`src/rtl/reg_status_table.sv`:
```
// Register result-status table: tracks which reservation-station tag will write
// each architectural register, cleared by CDB broadcasts, with CDB-bypassed lookups.
module reg_status_table #(
  parameter int unsigned TAG_W = 3
) (
  input  logic             clk,
  input  logic             rst_n,
  input  logic             issue_en,
  input  logic [4:0]       issue_rd,
  input  logic [TAG_W-1:0] issue_tag,
  input  logic             cdb_valid,
  input  logic [TAG_W-1:0] cdb_tag,
  input  logic             flush,
  input  logic [4:0]       rs_addr,
  input  logic [4:0]       rt_addr,
  output logic             rs_busy,
  output logic [TAG_W-1:0] rs_tag,
  output logic             rt_busy,
  output logic [TAG_W-1:0] rt_tag,
  output logic [5:0]       pending_cnt
);

  localparam int unsigned N_REGS = 32;
  localparam int unsigned ADDR_W = 5;
  localparam int unsigned CNT_W  = 6;

  logic [N_REGS-1:0]             busy_q, busy_d;
  logic [N_REGS-1:0][TAG_W-1:0]  tag_q, tag_d;
  logic [CNT_W-1:0]              pending_cnt_q, pending_cnt_d;

  // Next state: CDB clear first, then issue overrides it, flush overrides both.
  always_comb begin
    busy_d        = busy_q;
    tag_d         = tag_q;
    pending_cnt_d = '0;
    for (int i = 1; i < N_REGS; i++) begin
      if (cdb_valid && busy_q[i] && (tag_q[i] == cdb_tag)) begin
        busy_d[i] = 1'b0;
        tag_d[i]  = '0;
      end
      if (issue_en && (issue_rd == ADDR_W'(i))) begin
        busy_d[i] = 1'b1;
        tag_d[i]  = issue_tag;
      end
    end
    if (flush) begin
      busy_d = '0;
      tag_d  = '0;
    end
    busy_d[0] = 1'b0;
    tag_d[0]  = '0;
    for (int i = 0; i < N_REGS; i++) begin
      pending_cnt_d = pending_cnt_d + CNT_W'(busy_d[i]);
    end
  end

  always_ff @(posedge clk or negedge rst_n) begin
    if (!rst_n) begin
      busy_q        <= '0;
      tag_q         <= '0;
      pending_cnt_q <= '0;
    end else begin
      busy_q        <= busy_d;
      tag_q         <= tag_d;
      pending_cnt_q <= pending_cnt_d;
    end
  end

  // Source lookups from current state; a matching broadcast reads as already done.
  always_comb begin
    rs_busy = busy_q[rs_addr] && !(cdb_valid && (tag_q[rs_addr] == cdb_tag));
    rt_busy = busy_q[rt_addr] && !(cdb_valid && (tag_q[rt_addr] == cdb_tag));
    rs_tag  = rs_busy ? tag_q[rs_addr] : '0;
    rt_tag  = rt_busy ? tag_q[rt_addr] : '0;
  end

  assign pending_cnt = pending_cnt_q;

endmodule
```
`config.mk`:
```
export PLATFORM = ihp-sg13g2
export DESIGN_NAME = reg_status_table
export DESIGN_NICKNAME = d
export VERILOG_FILES = /design/src/rtl/reg_status_table.sv
export SDC_FILE = /design/constraint.sdc
export NUM_CORES = 1
export LEC_CHECK = 0
export BUFFER_PORTS_ARGS = -buffer_cell sg13g2_buf_4
export CAP_MARGIN = 20
export CORE_ASPECT_RATIO = 0.9
export CORE_MARGIN = 18
export CORE_UTILIZATION = 55
export DETAILED_ROUTE_END_ITERATION = 8
export PLACE_DENSITY = 0.73
export SYNTH_ARGS = -nofsm -noshare
export SYNTH_HDL_FRONTEND = slang
export SYNTH_SLANG_ARGS = --single-unit
```
`constraint.sdc`:
```
create_clock -name clk -period 3.5 [get_ports clk]
set_input_delay 0.525 -clock clk [delete_from_list [all_inputs] [get_ports clk]]
set_output_delay 0.525 -clock clk [all_outputs]
set_load 0.02 [all_outputs]
```
`ihp-sg13g2_excerpts/config.mk`:
```
# From ihp-sg13g2/config.mk (excerpt)
# A value set with ?= is a default, which the design's own settings replace.
export DONT_USE_CELLS += \
sg13g2_lgcp_1 \
sg13g2_sighold \
sg13g2_slgcp_1 \
sg13g2_dfrbp_2
export MIN_ROUTING_LAYER    ?= Metal2
export MAX_ROUTING_LAYER    ?= Metal5
```
`ihp-sg13g2_excerpts/tech.lef`:
```
# From ihp-sg13g2/lef/sg13g2_tech.lef (excerpt)
LAYER Metal2
  TYPE ROUTING ;
  DIRECTION VERTICAL ;
  PITCH 0.48 ;
  WIDTH 0.20 ;
END Metal2
LAYER Metal3
  TYPE ROUTING ;
  DIRECTION HORIZONTAL ;
  PITCH 0.42 ;
  WIDTH 0.20 ;
END Metal3
LAYER Metal4
  TYPE ROUTING ;
  DIRECTION VERTICAL ;
  PITCH 0.48 ;
  WIDTH 0.20 ;
END Metal4
LAYER Metal5
  TYPE ROUTING ;
  DIRECTION HORIZONTAL ;
  PITCH 0.42 ;
  WIDTH 0.20 ;
END Metal5
# From ihp-sg13g2/lef/sg13g2_stdcell.lef (excerpt)
SITE CoreSite
  CLASS CORE ;
  SIZE 0.48 BY 3.78 ;
END CoreSite
```
`ihp-sg13g2_excerpts/setRC.tcl`:
```
# From ihp-sg13g2/setRC.tcl (excerpt)
# kohm/um and pF/um, for estimates until the routed wires are extracted.
set_layer_rc -layer Metal2 -resistance 2.53519E-03 -capacitance 1.69121E-04
set_layer_rc -layer Metal3 -resistance 1.54329E-03 -capacitance 1.82832E-04
set_layer_rc -layer Metal4 -resistance 6.31424E-04 -capacitance 1.66454E-04
set_layer_rc -layer Metal5 -resistance 6.84051E-04 -capacitance 8.57431E-05
set_wire_rc -signal -resistance 2.07259E-03 -capacitance 1.73072E-04
set_wire_rc -clock -resistance 2.48603E-03 -capacitance 1.44812E-04
```
`ihp-sg13g2_excerpts/cells.lib`:
```
/* An excerpt, not the whole library; the values are those that the flow read. It holds, for a
   selection of cell families, the type with the most total area after synthesis of the first run.
   It also covers part of the worst setup path after layout of the first run. Delay tables are given
   for some arcs of that path, cut to the rows and columns near its slews and loads. Where several
   tables fit an arc's edges, the slowest sets its delay; tables that set no delay on this path are
   left out. The other tables are samples, cut to their first index points. Other cells, attributes
   and tables are omitted. */
/* ihp-sg13g2/lib/sg13g2_stdcell_typ_1p20V_25C.lib */
library (sg13g2_stdcell_typ_1p20V_25C) {
  delay_model : table_lookup;
  capacitive_load_unit (1,pf);
  leakage_power_unit : "1pW";
  time_unit : "1ns";
  voltage_unit : "1V";
  nom_temperature : 25;
  nom_voltage : 1.2;
  operating_conditions (sg13g2_stdcell_typ_1p20V_25C) {
    process : 1;
    temperature : 25;
    voltage : 1.2;
  }
  power_lut_template (POWER_7x7ds1) {
    variable_1 : input_transition_time;
    variable_2 : total_output_net_capacitance;
  }
  lu_table_template (TIMING_DELAY_7x7ds1) {
    variable_1 : input_net_transition;
    variable_2 : total_output_net_capacitance;
  }
  power_lut_template (passive_POWER_7x1ds1) {
    variable_1 : input_transition_time;
  }
  cell (sg13g2_a21o_1) {
    area : 12.7008;
    pin (X) {
      direction : "output";
      function : "((A1*A2)+B1)";
      timing () {
        related_pin : "A1";
        timing_sense : positive_unate;
        timing_type : combinational;
        when : "!B1";
        cell_fall (TIMING_DELAY_7x7ds1) {
          index_1 ("0.0186, 0.0966");
          index_2 ("0.001, 0.0234, 0.039");
          values ( \
            "0.0920313, 0.15567, 0.191379", \
            "0.121914, 0.18623, 0.222115" \
          );
        }
      }
    }
    pin (A1) {
      direction : "input";
      capacitance : 0.00271758;
      rise_capacitance : 0.00270998;
      fall_capacitance : 0.00272519;
    }
    pin (A2) {
      direction : "input";
      capacitance : 0.00280734;
      rise_capacitance : 0.00285139;
      fall_capacitance : 0.00276328;
    }
    pin (B1) {
      direction : "input";
      capacitance : 0.00263163;
      rise_capacitance : 0.00269596;
      fall_capacitance : 0.00256731;
    }
  }
  cell (sg13g2_buf_2) {
    area : 9.072;
    pin (X) {
      direction : "output";
      function : "A";
      timing () {
        related_pin : "A";
        timing_sense : positive_unate;
        timing_type : combinational;
        cell_rise (TIMING_DELAY_7x7ds1) {
          index_1 ("0.0186, 0.0966, 0.174");
          index_2 ("0.001, 0.0468, 0.078, 0.1296");
          values ( \
            "0.0560683, 0.126202, 0.169967, 0.241918", \
            "0.0935084, 0.164723, 0.20844, 0.280341", \
            "0.117733, 0.190429, 0.234213, 0.306203" \
          );
        }
      }
    }
    pin (A) {
      direction : "input";
      capacitance : 0.00261926;
      rise_capacitance : 0.002663;
      fall_capacitance : 0.00257552;
    }
  }
  cell (sg13g2_dfrbpq_1) {
    area : 48.9888;
    cell_leakage_power : 510.516;
    pin (Q) {
      direction : "output";
      function : "IQ";
    }
    pin (CLK) {
      direction : "input";
      capacitance : 0.00276968;
      rise_capacitance : 0.00296935;
      fall_capacitance : 0.00253673;
      internal_power () {
        rise_power (passive_POWER_7x1ds1) {
          index_1 ("0.0186, 0.0966");
          values ( \
            "0.0110468, 0.0106605" \
          );
        }
      }
    }
    pin (D) {
      direction : "input";
      capacitance : 0.00141962;
      rise_capacitance : 0.00140953;
      fall_capacitance : 0.00142972;
    }
    pin (RESET_B) {
      direction : "input";
      capacitance : 0.00508666;
      rise_capacitance : 0.00509659;
      fall_capacitance : 0.00507838;
    }
    ff (IQ,IQN) {
      clear : "RESET_B'";
      clocked_on : "CLK";
      next_state : "D";
    }
  }
  cell (sg13g2_mux4_1) {
    area : 38.1024;
    cell_leakage_power : 464.975;
    pin (X) {
      direction : "output";
      function : "(A0*(!S0*!S1))+(A1*(S0*!S1))+(A2*(!S0*S1))+(A3*(S0*S1))";
      internal_power () {
        related_pin : "S1";
        rise_power (POWER_7x7ds1) {
          index_1 ("0.0186, 0.0966, 0.174");
          index_2 ("0.001, 0.0234, 0.039");
          values ( \
            "0.00743647, 0.00773567, 0.00778137", \
            "0.00772987, 0.00809227, 0.00811607", \
            "0.00800182, 0.00827592, 0.00834792" \
          );
        }
      }
    }
    pin (A0) {
      direction : "input";
      capacitance : 0.0027824;
      rise_capacitance : 0.00282588;
      fall_capacitance : 0.00273892;
    }
    pin (A1) {
      direction : "input";
      capacitance : 0.00275974;
      rise_capacitance : 0.00280055;
      fall_capacitance : 0.00271894;
    }
    pin (A2) {
      direction : "input";
      capacitance : 0.00278105;
      rise_capacitance : 0.0028228;
      fall_capacitance : 0.0027393;
    }
    pin (A3) {
      direction : "input";
      capacitance : 0.00284281;
      rise_capacitance : 0.00288339;
      fall_capacitance : 0.00280222;
    }
    pin (S0) {
      direction : "input";
      capacitance : 0.00824878;
      rise_capacitance : 0.00983066;
      fall_capacitance : 0.0066669;
    }
    pin (S1) {
      direction : "input";
      capacitance : 0.00501805;
      rise_capacitance : 0.0050733;
      fall_capacitance : 0.0049628;
    }
  }
  cell (sg13g2_nand2_1) {
    area : 7.2576;
    cell_leakage_power : 81.2456;
    pin (Y) {
      direction : "output";
      function : "!(A*B)";
      timing () {
        related_pin : "B";
        timing_sense : negative_unate;
        timing_type : combinational;
        cell_rise (TIMING_DELAY_7x7ds1) {
          index_1 ("0.0966, 0.174, 0.3294");
          index_2 ("0.001, 0.0234");
          values ( \
            "0.0522366, 0.133473", \
            "0.0659379, 0.1681", \
            "0.0840519, 0.222351" \
          );
        }
      }
    }
    pin (A) {
      direction : "input";
      capacitance : 0.00288593;
      rise_capacitance : 0.00292764;
      fall_capacitance : 0.00284422;
    }
    pin (B) {
      direction : "input";
      capacitance : 0.00297812;
      rise_capacitance : 0.00309603;
      fall_capacitance : 0.0028602;
    }
  }
  cell (sg13g2_nor3_2) {
    area : 16.3296;
    pin (Y) {
      direction : "output";
      function : "!(A+B+C)";
      timing () {
        related_pin : "B";
        timing_sense : negative_unate;
        timing_type : combinational;
        cell_rise (TIMING_DELAY_7x7ds1) {
          index_1 ("0.0186, 0.0966, 0.174");
          index_2 ("0.001, 0.0468");
          values ( \
            "0.0646975, 0.269395", \
            "0.0892436, 0.298488", \
            "0.103805, 0.324675" \
          );
        }
      }
    }
    pin (A) {
      direction : "input";
      capacitance : 0.00575969;
      rise_capacitance : 0.00569391;
      fall_capacitance : 0.00582547;
    }
    pin (B) {
      direction : "input";
      capacitance : 0.0057518;
      rise_capacitance : 0.00575015;
      fall_capacitance : 0.00575344;
    }
    pin (C) {
      direction : "input";
      capacitance : 0.00557185;
      rise_capacitance : 0.00574315;
      fall_capacitance : 0.00540054;
    }
  }
  cell (sg13g2_o21ai_1) {
    area : 9.072;
    cell_leakage_power : 126.64;
    pin (Y) {
      direction : "output";
      function : "!((A1+A2)*B1)";
    }
    pin (A1) {
      direction : "input";
      capacitance : 0.00337155;
      rise_capacitance : 0.00346418;
      fall_capacitance : 0.00327892;
    }
    pin (A2) {
      direction : "input";
      capacitance : 0.0033406;
      rise_capacitance : 0.00352754;
      fall_capacitance : 0.00315366;
    }
    pin (B1) {
      direction : "input";
      capacitance : 0.00320963;
      rise_capacitance : 0.00329962;
      fall_capacitance : 0.00311964;
    }
  }
  cell (sg13g2_xnor2_1) {
    area : 14.5152;
    cell_leakage_power : 194.767;
    pin (Y) {
      direction : "output";
      function : "!(A^B)";
      timing () {
        related_pin : "A";
        timing_sense : positive_unate;
        timing_type : combinational;
        when : "B";
        cell_rise (TIMING_DELAY_7x7ds1) {
          index_1 ("0.0186, 0.0966, 0.174, 0.3294");
          index_2 ("0.001, 0.0234");
          values ( \
            "0.0729248, 0.140903", \
            "0.10391, 0.172873", \
            "0.125105, 0.195179", \
            "0.155739, 0.228027" \
          );
        }
      }
      timing () {
        related_pin : "A";
        timing_sense : non_unate;
        timing_type : combinational;
        cell_rise (TIMING_DELAY_7x7ds1) {
          index_1 ("0.0186, 0.0966, 0.174, 0.3294");
          index_2 ("0.001, 0.0234");
          values ( \
            "0.0543961, 0.186415", \
            "0.0819378, 0.218583", \
            "0.0990472, 0.246367", \
            "0.12188, 0.295512" \
          );
        }
      }
    }
    pin (A) {
      direction : "input";
      capacitance : 0.00562179;
      rise_capacitance : 0.00565498;
      fall_capacitance : 0.0055886;
    }
    pin (B) {
      direction : "input";
      capacitance : 0.00508831;
      rise_capacitance : 0.00510961;
      fall_capacitance : 0.00506701;
    }
  }
}
```
; Use of the excerpt's cells after synthesis of the first run
[synth_cell_usage]
columns = cell, n, area_um2
row1 = dfrbpq_1, 129, 6319.6
row2 = mux4_1, 48, 1828.9
row3 = xnor2_1, 120, 1741.8
row4 = o21ai_1, 122, 1106.8
row5 = nand2_1, 132, 958.0
row6 = a21o_1, 10, 127.0
row7 = buf_2, 11, 99.8
row8 = nor3_2, 4, 65.3
row9 = types not in the excerpt (29), 516, 5621.7
row10 = all cells, 1092, 17868.9

; Slew, load and delay along the final worst setup path of the first run
; Extracted parasitics: loads include the wires, and delays are computed at the effective capacitance, not at the whole load.
[layout_path_start]
kind = input-to-reg
input_arrival_ns = 0.5250
[layout_arcs]
columns = cell, arc, edge_in_out, input_wire_delay_ns, input_slew_ns, fanout, load_pF, cell_delay_ns
row1 = buf_4, A to X, rise to rise, 0.0000, 0.0001, 8, 0.0822, 0.1245
row2 = buf_2, A to X, rise to rise, 0.0041, 0.0968, 8, 0.0621, 0.1853
row3 = xnor2_1, A to Y, rise to rise, 0.0008, 0.1330, 1, 0.0049, 0.1261
row4 = nand4_1, D to Y, rise to fall, 0.0000, 0.0831, 2, 0.0083, 0.1630
row5 = a22oi_1, B1 to Y, fall to rise, 0.0001, 0.1311, 4, 0.0323, 0.2920
row6 = xnor2_1, A to Y, rise to rise, 0.0010, 0.2998, 2, 0.0117, 0.1982
row7 = xor2_1, B to X, rise to rise, 0.0001, 0.1488, 2, 0.0080, 0.1612
row8 = nand3_1, C to Y, rise to fall, 0.0001, 0.1137, 2, 0.0085, 0.1344
row9 = nand2_1, B to Y, fall to rise, 0.0001, 0.1146, 1, 0.0066, 0.0770
row10 = xnor2_1, A to Y, rise to rise, 0.0000, 0.0561, 4, 0.0229, 0.1986
row11 = xor2_1, A to X, rise to rise, 0.0003, 0.2120, 4, 0.0205, 0.2577
row12 = a21oi_1, B1 to Y, rise to fall, 0.0002, 0.2053, 1, 0.0064, 0.0844
row13 = nor3_2, B to Y, fall to rise, 0.0000, 0.0701, 5, 0.0239, 0.1846
row14 = a21oi_1, A2 to Y, rise to fall, 0.0005, 0.1800, 2, 0.0074, 0.1259
row15 = nand2b_2, A_N to Y, fall to fall, 0.0001, 0.0774, 2, 0.0100, 0.1335
row16 = a21o_1, A1 to X, fall to fall, 0.0001, 0.0530, 1, 0.0044, 0.1149
row17 = a221oi_1, A2 to Y, fall to rise, 0.0000, 0.0312, 1, 0.0060, 0.1684
row18 = xor2_1, B to X, rise to rise, 0.0000, 0.1419, 1, 0.0037, 0.1345
[layout_path_end]
arrival_time_ns = 3.3971
t_required_ns = 3.7351
path_slack_ns = 0.3380

==> results.json, run 1 <==
{
  "register_area_um2": 6320,
  "die_area_um2": 46780,
  "routed-via-count": 8981,
  "r2r_slack_ns": 0.50,
  "cts_tree": "built",
  "grt_overflow": 0,
  "wl_mm": 42.51,
  "hold_viol_final": 0,
  "final.min_clock_period_ns": 3.162,
  "ys.flop_type": "dfrbpq_1",
  "num_io_pins": 40,
  "synthCells": 1092,
  "placed_area_um2": 18500,
  "track_usage": 0.1210,
  "syn_area_um2": 17870,
  "htreeDepth": 5,
  "tightestPinTransition_ns": 0.5485,
  "finalPower_mw": 4.333,
  "final_cells": 1223,
  "cts_setup_buffers": 0,
  "fp.dieW_um": 226,
  "p_leak_nw": 886.7,
  "timing.fmax_ghz": 0.3163,
  "fin_tns_setup_ns": 0,
  "n_antenna_cell": 0,
  "rsz0062_at_grt": "no",
  "area_growth_pct": 11.95,
  "synth_top_area_share": 0.3537,
  "p_clk_frac": 0.438,
  "slew_violations": 0,
  "min_period_over_period": 0.9034,
  "sw_frac_of_total": 0.1798,
  "ir_worst_vdd_v": 0.003340,
  "setup_viol": 0,
  "clkSinkCount": 129,
  "worstPathArrival_ns": 3.40,
  "ys_warn_count": 1,
  "placed_cells": 1173,
  "cpPeakStageDelay_ns": 0.29,
  "core_um2": 32250,
  "worst_slack_ns": 0.3380,
  "taps": 0,
  "cts_hold_buf": 0,
  "std_cell_rows": 45,
  "status": "finished, violations left",
  "p_per_area_nw_per_um2": 216.6,
  "final_cell_mix": "nand2_1 (132), dfrbpq_1 (129), o21ai_1 (122)",
  "synth_area_leaders": "dfrbpq_1 (35%), mux4_1 (10%), xnor2_1 (9.7%)",
  "grt_pass1_wl_mm": 64.76,
  "viasPerCell": 7.343,
  "start_kind": "input port",
  "ys_ff_latch": 129,
  "cts_buffer_depth": 3,
  "p_switching_mw": 0.7791,
  "dr.pass1.iters": 5,
  "fin_skew_ns": 0.005355,
  "synth_top_area_cell": "dfrbpq_1",
  "final_common_cell": "nand2_1",
  "final_nets": 1250,
  "violations": "max-fanout violations",
  "holdCritPathClass": "reg2reg",
  "clkTransAtPathRegs_ns": 0.02,
  "max-slew-margin-rel": 0.7813,
  "fill_cells": 1648,
  "drtAntennaViolNets": 0,
  "drv_fanout": 1,
  "place_ws_ns": -0.01625,
  "antenna_found_initial": 0,
  "drc": 0,
  "path_max_fanout": 8,
  "wire_per_inst_um": 34.76,
  "final_util": 0.6203,
  "combPwrFrac": 0.094,
  "cpLargestDelayFamily": "XOR/XNOR gates",
  "drive_above_1_share": 0.09730,
  "ctsResizeCount": 0,
  "maxCapViolations": 0,
  "synth.avg_cell_area_um2": 16.36,
  "drt-initial-drc-count": 644,
  "synth_nets": 1118,
  "initial_utilization": 0.5541,
  "p_int_mw": 3.553,
  "numPortBuffers": 38,
  "worstPathRequired_ns": 3.74,
  "clk_latency_ns": 0.37,
  "cts_inserted_buffers": 49,
  "crit_type": "in2reg",
  "design_area_um2": 20010,
  "path_buf_inv": 2,
  "synth_cell_type_count": 37,
  "crit_path_end_kind": "flop",
  "grt_start_max_net_pins": 17,
  "synth-seq-area-share": 0.3537,
  "multiInputGateArea_um2": 10440,
  "path_cells": "buf_4 -> buf_2 -> xnor2_1 -> nand4_1 -> a22oi_1 -> xnor2_1 -> xor2_1 -> nand3_1 -> nand2_1 -> xnor2_1 -> xor2_1 -> a21oi_1 -> nor3_2 -> a21oi_1 -> nand2b_2 -> a21o_1 -> a221oi_1 -> xor2_1",
  "crit_path_top_delay_cell": "a22oi_1",
  "dp_hpwl_mm": 33.36,
  "grt_pass1_vias": 8891,
  "gp_congestion": 0.5209,
  "die_h_um": 207,
  "cts_root_buffer": "buf_8",
  "sequentialPowerShare": 0.469,
  "fin_hold_ws_ns": 0.3276
}
-- power groups by stage --
stage	sequential, mW	clock (mW)	combinational, mW
3_5_place_dp	2.05	0	0.396
2_1_floorplan	2.05	0	0.283
3_3_place_gp	2.05	0	0.391
4_1_cts	2.03	1.90	0.398
6_report	2.03	1.90	0.405
5_1_grt	2.03	1.97	0.430
-- routing by layer --
layer,track usage,share of wire,vias to the layer above,routed length [µm]
Metal3,0.2073,0.48,366,20520
Metal4,0.003247,0.054,2,2280
Metal5,0,0.00012,-,5
Metal1,-,-,4320,-
Metal2,0.2821,0.46,4293,19710
-- state kept, by name, summed over array words and instances, names as in the netlist --
| signal | cells |
|---|---|
| pending_cnt | 5 |
| tag_q | 93 |
| busy_q | 31 |
-- synthesized netlist by cell type, types with 15 or more instances --
master and number:
a221oi_1 38, o21ai_1 122, nand2_1 132, nand3_1 41, nor2_1 57, nor2b_1 15
nand4_1 29, a21oi_1 28, nor3_1 23, and2_1 20, dfrbpq_1 129, mux2_1 43
a22oi_1 30, xor2_1 30, buf_1 63, mux4_1 48, inv_1 32, xnor2_1 120
-- kinds of logic (layout without fill, tap and decap cells) --
kind of cell	after synthesis	count (layout)	synth area share
AND/OR/NAND/NOR	372	372	0.1807
AO/OA/AOI/OAI	232	232	0.1356
XOR/XNOR	150	150	0.1218
flip-flops	129	129	0.3537
buffers and inverters	117	248	0.06174
multiplexers	91	91	0.1460
other	1	1	0.0004062
-- path summary, 6_finish.rpt --
check,start,endpoint,depth (start not counted)
max,cdb_tag[1],pending_cnt[2],18
min,tag_q[37],tag_q[37],2
max reg2reg,tag_q[79],pending_cnt[4],16
min reg2reg,tag_q[37],tag_q[37],2
max in group asynchronous,rst_n,tag_q[20],5
min in group asynchronous,rst_n,busy_q[27],1
-- worst min-delay path, cell delays in order, from the launching register on --
cell	delay (ns)
dfrbpq_1	0.20
nand2_1	0.05
o21ai_1	0.04
-- final cells by class --
class | count | share of cell area
multi-input cells | 845 | 0.5219
flip-flops and latches | 129 | 0.3159
repair buffers | 166 | 0.07773
clock buffers | 49 | 0.07519
inverters | 32 | 0.008707
tie cells | 1 | 0.0003628
clock inverters | 1 | 0.0002721
Power figures use the tool's default switching activity.
==> run 2: changes to the inputs <==
clock period = 3 ns   (was 3.5 ns; I/O delays follow)
==> run 2 against run 1 <==
Against the previous run:
- the run still ends with max-fanout violations unresolved
- clock skew increased by 0.0018 ns
- global-route usage increased by 0.39 points
- non-clock buffer count increased by 127
- flip-flop and latch count unchanged
- sequential power increased by 17%
==> results.json, run 2 (same netlist as run 1, synthesis figures left out) <==
{
  "final_util": 0.6577,
  "core_um2": 32250,
  "fin_skew_ns": 0.007151,
  "route.metal4.wl_mm": 2.587,
  "taps": 0,
  "grt_start_max_net_pins": 17,
  "sequentialPowerShare": 0.462,
  "cts_tree": "built",
  "crit_path_end_kind": "flop",
  "place_ws_ns": -0.2137,
  "initial_utilization": 0.5541,
  "worst_r2r_startpoint": "tag_q[36]",
  "dp_hpwl_mm": 34.33,
  "clkTransAtPathRegs_ns": 0.02,
  "path_depth": 21,
  "tightestPinTransition_ns": 0.3170,
  "p_int_mw": 4.179,
  "grt_pass1_wl_mm": 66.97,
  "p_per_area_nw_per_um2": 241.5,
  "largest_register_ffs": 93,
  "path_buf_inv": 7,
  "num_io_pins": 40,
  "ir_worst_vdd_v": 0.005762,
  "critPathMostFrequentCell": "xnor2_1",
  "sw_frac_of_total": 0.1842,
  "cpLargestDelayFamily": "XOR/XNOR gates",
  "gp_congestion": 0.5133,
  "holdCritPathClass": "reg2reg",
  "std_cell_rows": 45,
  "worstPathRequired_ns": 3.24,
  "fp.dieW_um": 226,
  "p_leak_nw": 830.1,
  "wl_metal3_mm": 20.51,
  "timing.fmax_ghz": 0.3458,
  "multiInputGateArea_um2": 10450,
  "p_switching_mw": 0.9440,
  "drive_above_1_share": 0.1178,
  "crit_path_top_delay_cell": "xnor2_1",
  "final.min_clock_period_ns": 2.892,
  "numPortBuffers": 38,
  "cpPeakStageDelay_ns": 0.25,
  "fill_cells": 1577,
  "antenna_found_initial": 0,
  "cts_root_buffer": "buf_8",
  "cts_hold_buf": 0,
  "p_clk_frac": 0.436,
  "clk_latency_ns": 0.37,
  "track_usage": 0.1249,
  "final_common_cell": "buf_1",
  "start_kind": "input port",
  "die_h_um": 207,
  "slew_violations": 0,
  "combPwrFrac": 0.101,
  "drv_fanout": 1,
  "maxCapViolations": 0,
  "viasPerCell": 7.032,
  "register_area_um2": 6321,
  "final_cell_mix": "buf_1 (201), nand2_1 (132), dfrbpq_1 (128)",
  "violations": "max-fanout violations",
  "worst-r2r-cell-count": 19,
  "area_growth_pct": 18.70,
  "path_cells": "buf_4 -> buf_16 -> buf_4 -> xnor2_1 -> nand4_1 -> a22oi_1 -> buf_1 -> buf_1 -> nand2_1 -> nand3_1 -> xor2_1 -> xor2_1 -> xnor2_1 -> xnor2_1 -> xnor2_1 -> xnor2_1 -> buf_1 -> inv_1 -> a21o_1 -> a221oi_1 -> xor2_1",
  "status": "finished, violations left",
  "htreeDepth": 5,
  "max-slew-margin-rel": 0.8736,
  "setup_viol": 0,
  "wire_per_inst_um": 32.80,
  "die_area_um2": 46780,
  "cts_buffer_depth": 3,
  "worstPathArrival_ns": 3.14,
  "clkSinkCount": 129,
  "drt-initial-drc-count": 642,
  "hold_viol_final": 0,
  "crit_type": "in2reg",
  "drtAntennaViolNets": 0,
  "n_antenna_cell": 0,
  "startpoint": "cdb_tag[0]",
  "grt_pass1_vias": 9302,
  "cp-endpoint": "pending_cnt[2]",
  "final_nets": 1377,
  "drc": 0,
  "grt_overflow": 0,
  "worst_slack_ns": 0.1081,
  "regMostFlops": "tag_q",
  "r2r_end": "pending_cnt[2]",
  "cts_inserted_buffers": 49,
  "path_max_fanout": 7,
  "wl_mm": 44.28,
  "dr.pass1.iters": 4,
  "r2r_slack_ns": 0.14,
  "routed-via-count": 9493,
  "min_period_over_period": 0.9640,
  "drt-metal2-wl_mm": 20.95
}
==> run 2: metal layers <==
metal / vias up / global-route usage / share of wire
Metal1: 4586 / - / -
Metal2: 4429 / 0.2955 / 0.47
Metal3: 460 / 0.2089 / 0.46
Metal4: 18 / 0.004202 / 0.058
Metal5: - / 0.001110 / 0.0052
==> run 2: worst min path at each step <==
stage	from	endpoint	slack, ns	cells past startpoint
finish	tag_q[57]	tag_q[57]	0.32	2
global route	tag_q[30]	tag_q[30]	0.34	2
CTS	tag_q[87]	tag_q[87]	0.32	2
detailed placement	tag_q[87]	tag_q[87]	0.31	2
global placement	tag_q[93]	tag_q[93]	0.31	2
floorplan	tag_q[36]	tag_q[36]	0.29	2
==> run 2: worst min-delay path, cell delays in order, from the launching register on <==
cell and delay, ns:
dfrbpq_1 0.20, nand2_1 0.04, o21ai_1 0.04
==> run 2: stage by stage <==
stage          instances  area, µm²  setup TNS (ns)  power [mW]  hold WS [ns]
2_1_floorplan       1092      17870               0       2.717        0.2894
3_3_place_gp        1286      19570         -0.4853       2.878        0.3115
3_5_place_dp        1286      19570         -0.7901       2.887        0.3131
4_1_cts             1336      21080               0       5.109        0.3194
5_1_grt             1350      21210        -0.05758       5.243        0.3437
6_report            1350      21210               0       5.124        0.3160
==> run 2: cell type report <==
cell class	count	share of cell area
Multi-Input combinational cell	845	0.4928
Sequential cell	129	0.2980
Timing Repair Buffer	293	0.1295
Clock buffer	49	0.07091
Inverter	32	0.008211
Tie cell	1	0.0003421
Clock inverter	1	0.0002566
==> run 2: power groups by stage <==
stage	clock network (mW)	logic (mW)	registers (mW)
6_report	2.24	0.518	2.37
5_1_grt	2.32	0.551	2.37
4_1_cts	2.24	0.504	2.37
3_5_place_dp	0	0.500	2.39
3_3_place_gp	0	0.492	2.39
2_1_floorplan	0	0.330	2.39
==> run 2: repair_timing <==
item / CTS / global route
setup endpoints to repair: 0 / 4
setup buffers: 0 / 14
gates resized for setup: 0 / 5
==> run 3: changes to the inputs <==
CELL_PAD_IN_SITES_DETAIL_PLACEMENT = 0   (was default)
CELL_PAD_IN_SITES_GLOBAL_PLACEMENT = 2   (was default)
CORE_UTILIZATION = 43   (was 55)
PLACE_DENSITY = default   (was 0.73)
PLACE_DENSITY_LB_ADDON = 0.1   (was default)
==> run 3 against run 2 <==
Against the previous run:
- the run still ends with max-fanout violations unresolved
- largest power group unchanged
- clock skew rose by 0.0028 ns
- non-clock buffer count grew 59
- cell count increased by 4.4%
- sequential power about the same
- largest cell class unchanged
- fmax rose by 2.2%
- final area rose by 3.2%
- worst hold slack worse by 0.013 ns
- global-route usage down 1.1 points
==> results.json, run 3 (same netlist as run 1, synthesis figures left out) <==
{
  "hold_viol_final": 0,
  "drtAntennaViolNets": 0,
  "final_cell_mix": "buf_1 (254), nand2_1 (131), dfrbpq_1 (123)",
  "clkTransAtPathRegs_ns": 0.03,
  "maxCapViolations": 0,
  "setup_viol": 0,
  "ir_worst_vdd_v": 0.005932,
  "worst_r2r_startpoint": "tag_q[72]",
  "viasPerCell": 6.639,
  "dr.pass1.iters": 5,
  "track_usage": 0.1142,
  "wl_mm": 49.56,
  "drc": 0,
  "cts_root_buffer": "buf_8",
  "finalPower_mw": 5.187,
  "clk_latency_ns": 0.38,
  "taps": 0,
  "die_area_um2": 57550,
  "grt_pass1_vias": 9518,
  "crit_path_top_delay_cell": "nand4_1",
  "grt_overflow": 0,
  "critPathMostFrequentCell": "xnor2_1",
  "fin_tns_setup_ns": 0,
  "start_kind": "input port",
  "worstPathArrival_ns": 3.08,
  "tightestPinTransition_ns": 0.4860,
  "design_area_um2": 21890,
  "path_cells": "buf_8 -> buf_16 -> buf_16 -> xnor2_1 -> nand4_1 -> a22oi_1 -> xnor2_1 -> xnor2_1 -> nand3_1 -> buf_1 -> buf_1 -> buf_1 -> nand3_1 -> nand2_1 -> nor2_1 -> o21ai_1 -> xnor2_1 -> xnor2_1 -> buf_1 -> o21ai_1 -> a21oi_2 -> a221oi_1 -> nor3_2",
  "routed-via-count": 9354,
  "die_h_um": 229.4,
  "violations": "max-fanout violations",
  "fin_skew_ns": 0.009933,
  "min_period_over_period": 0.9432,
  "htreeDepth": 5,
  "n_antenna_cell": 0,
  "startpoint": "cdb_tag[2]",
  "final_nets": 1436,
  "cpPeakStageDelay_ns": 0.20,
  "dp_hpwl_mm": 39.37,
  "holdCritPathClass": "in2async",
  "drive_above_1_share": 0.1214,
  "rsz0062_at_grt": "yes",
  "crit_type": "in2reg",
  "grt_start_max_net_pins": 17,
  "antenna_found_initial": 0,
  "worstPathRequired_ns": 3.25,
  "std_cell_rows": 50,
  "area_growth_pct": 22.47,
  "initial_utilization": 0.4407,
  "num_io_pins": 40,
  "slew_violations": 0,
  "fin_hold_ws_ns": 0.3029,
  "largest_register_ffs": 93,
  "timing.fmax_ghz": 0.3534,
  "drv_fanout": 1,
  "final_util": 0.5397,
  "gp_congestion": 0.5030,
  "wire_per_inst_um": 35.17,
  "final_common_cell": "buf_1",
  "p_per_area_nw_per_um2": 237.0,
  "cts_tree": "built",
  "final.min_clock_period_ns": 2.830,
  "cts_buffer_depth": 3,
  "crit_path_end_kind": "flop",
  "core_um2": 40550,
  "path_max_fanout": 7,
  "max-slew-margin-rel": 0.8062,
  "placed_area_um2": 19910,
  "status": "finished, violations left",
  "drt-initial-drc-count": 514,
  "cts_inserted_buffers": 49,
  "regMostFlops": "tag_q",
  "fp.dieW_um": 250.9,
  "numPortBuffers": 38,
  "clkSinkCount": 129,
  "p_leak_nw": 1305,
  "grt_pass1_wl_mm": 73.16
}
## run 3: metrics by stage
step	instances	worst slack, ns
6_report	1409	0.1704
5_1_grt	1409	-0.06249
4_1_cts	1378	0.003534
3_5_place_dp	1325	-0.4464
3_3_place_gp	1325	-0.3854
2_1_floorplan	1092	0.1455
## run 3: area by class of cell
class	instances	area [µm²]
tie cells	1	7.258
inverters	32	174.2
repair buffers	352	3409
clock inverters	1	5.443
multi-input cells	845	10450
clock buffers	49	1504
flip-flops and latches	129	6330
fillers	2277	18670
## run 3: worst paths after layout
| kind | slack, ns | end | cells after the start |
|---|---|---|---|
| max in group asynchronous | 1.88 | tag_q[70] | 4 |
| setup reg to reg | 0.17 | pending_cnt[4] | 20 |
| min in group clk | 0.32 | tag_q[78] | 2 |
| setup / recovery | 0.17 | pending_cnt[4] | 23 |
| hold / removal | 0.30 | busy_q[10] | 1 |
| hold reg to reg | 0.32 | tag_q[78] | 2 |
## run 3: repair_timing
item                                    in CTS  in global routing
resized for setup                            2                 27
endpoints found under the setup margin       1                  4
hold buffers                                 0                  0
setup buffers                                3                 33
pin swaps                                    9                 51
## run 3: worst max-delay path, delay by kind of cell
family,cells,cell delay [ns]
xor+xnor,5,0.72
compound gates,5,0.63
buf+inv,7,0.59
simple gates,6,0.68
## run 3: metal layers
metal   wire (µm)  track usage  vias up
Metal1          -            -     4685
Metal2      23560       0.2562     4401
Metal3      24480       0.2049      255
Metal4       1472            0       13
Metal5         50            0        -
## run 3: report_power, final
group / switching (mW) / total [mW] / internal [mW]
clock: 0.684 / 2.27 / 1.58
sequential: 0.0132 / 2.37 / 2.36
combinational: 0.288 / 0.553 / 0.264
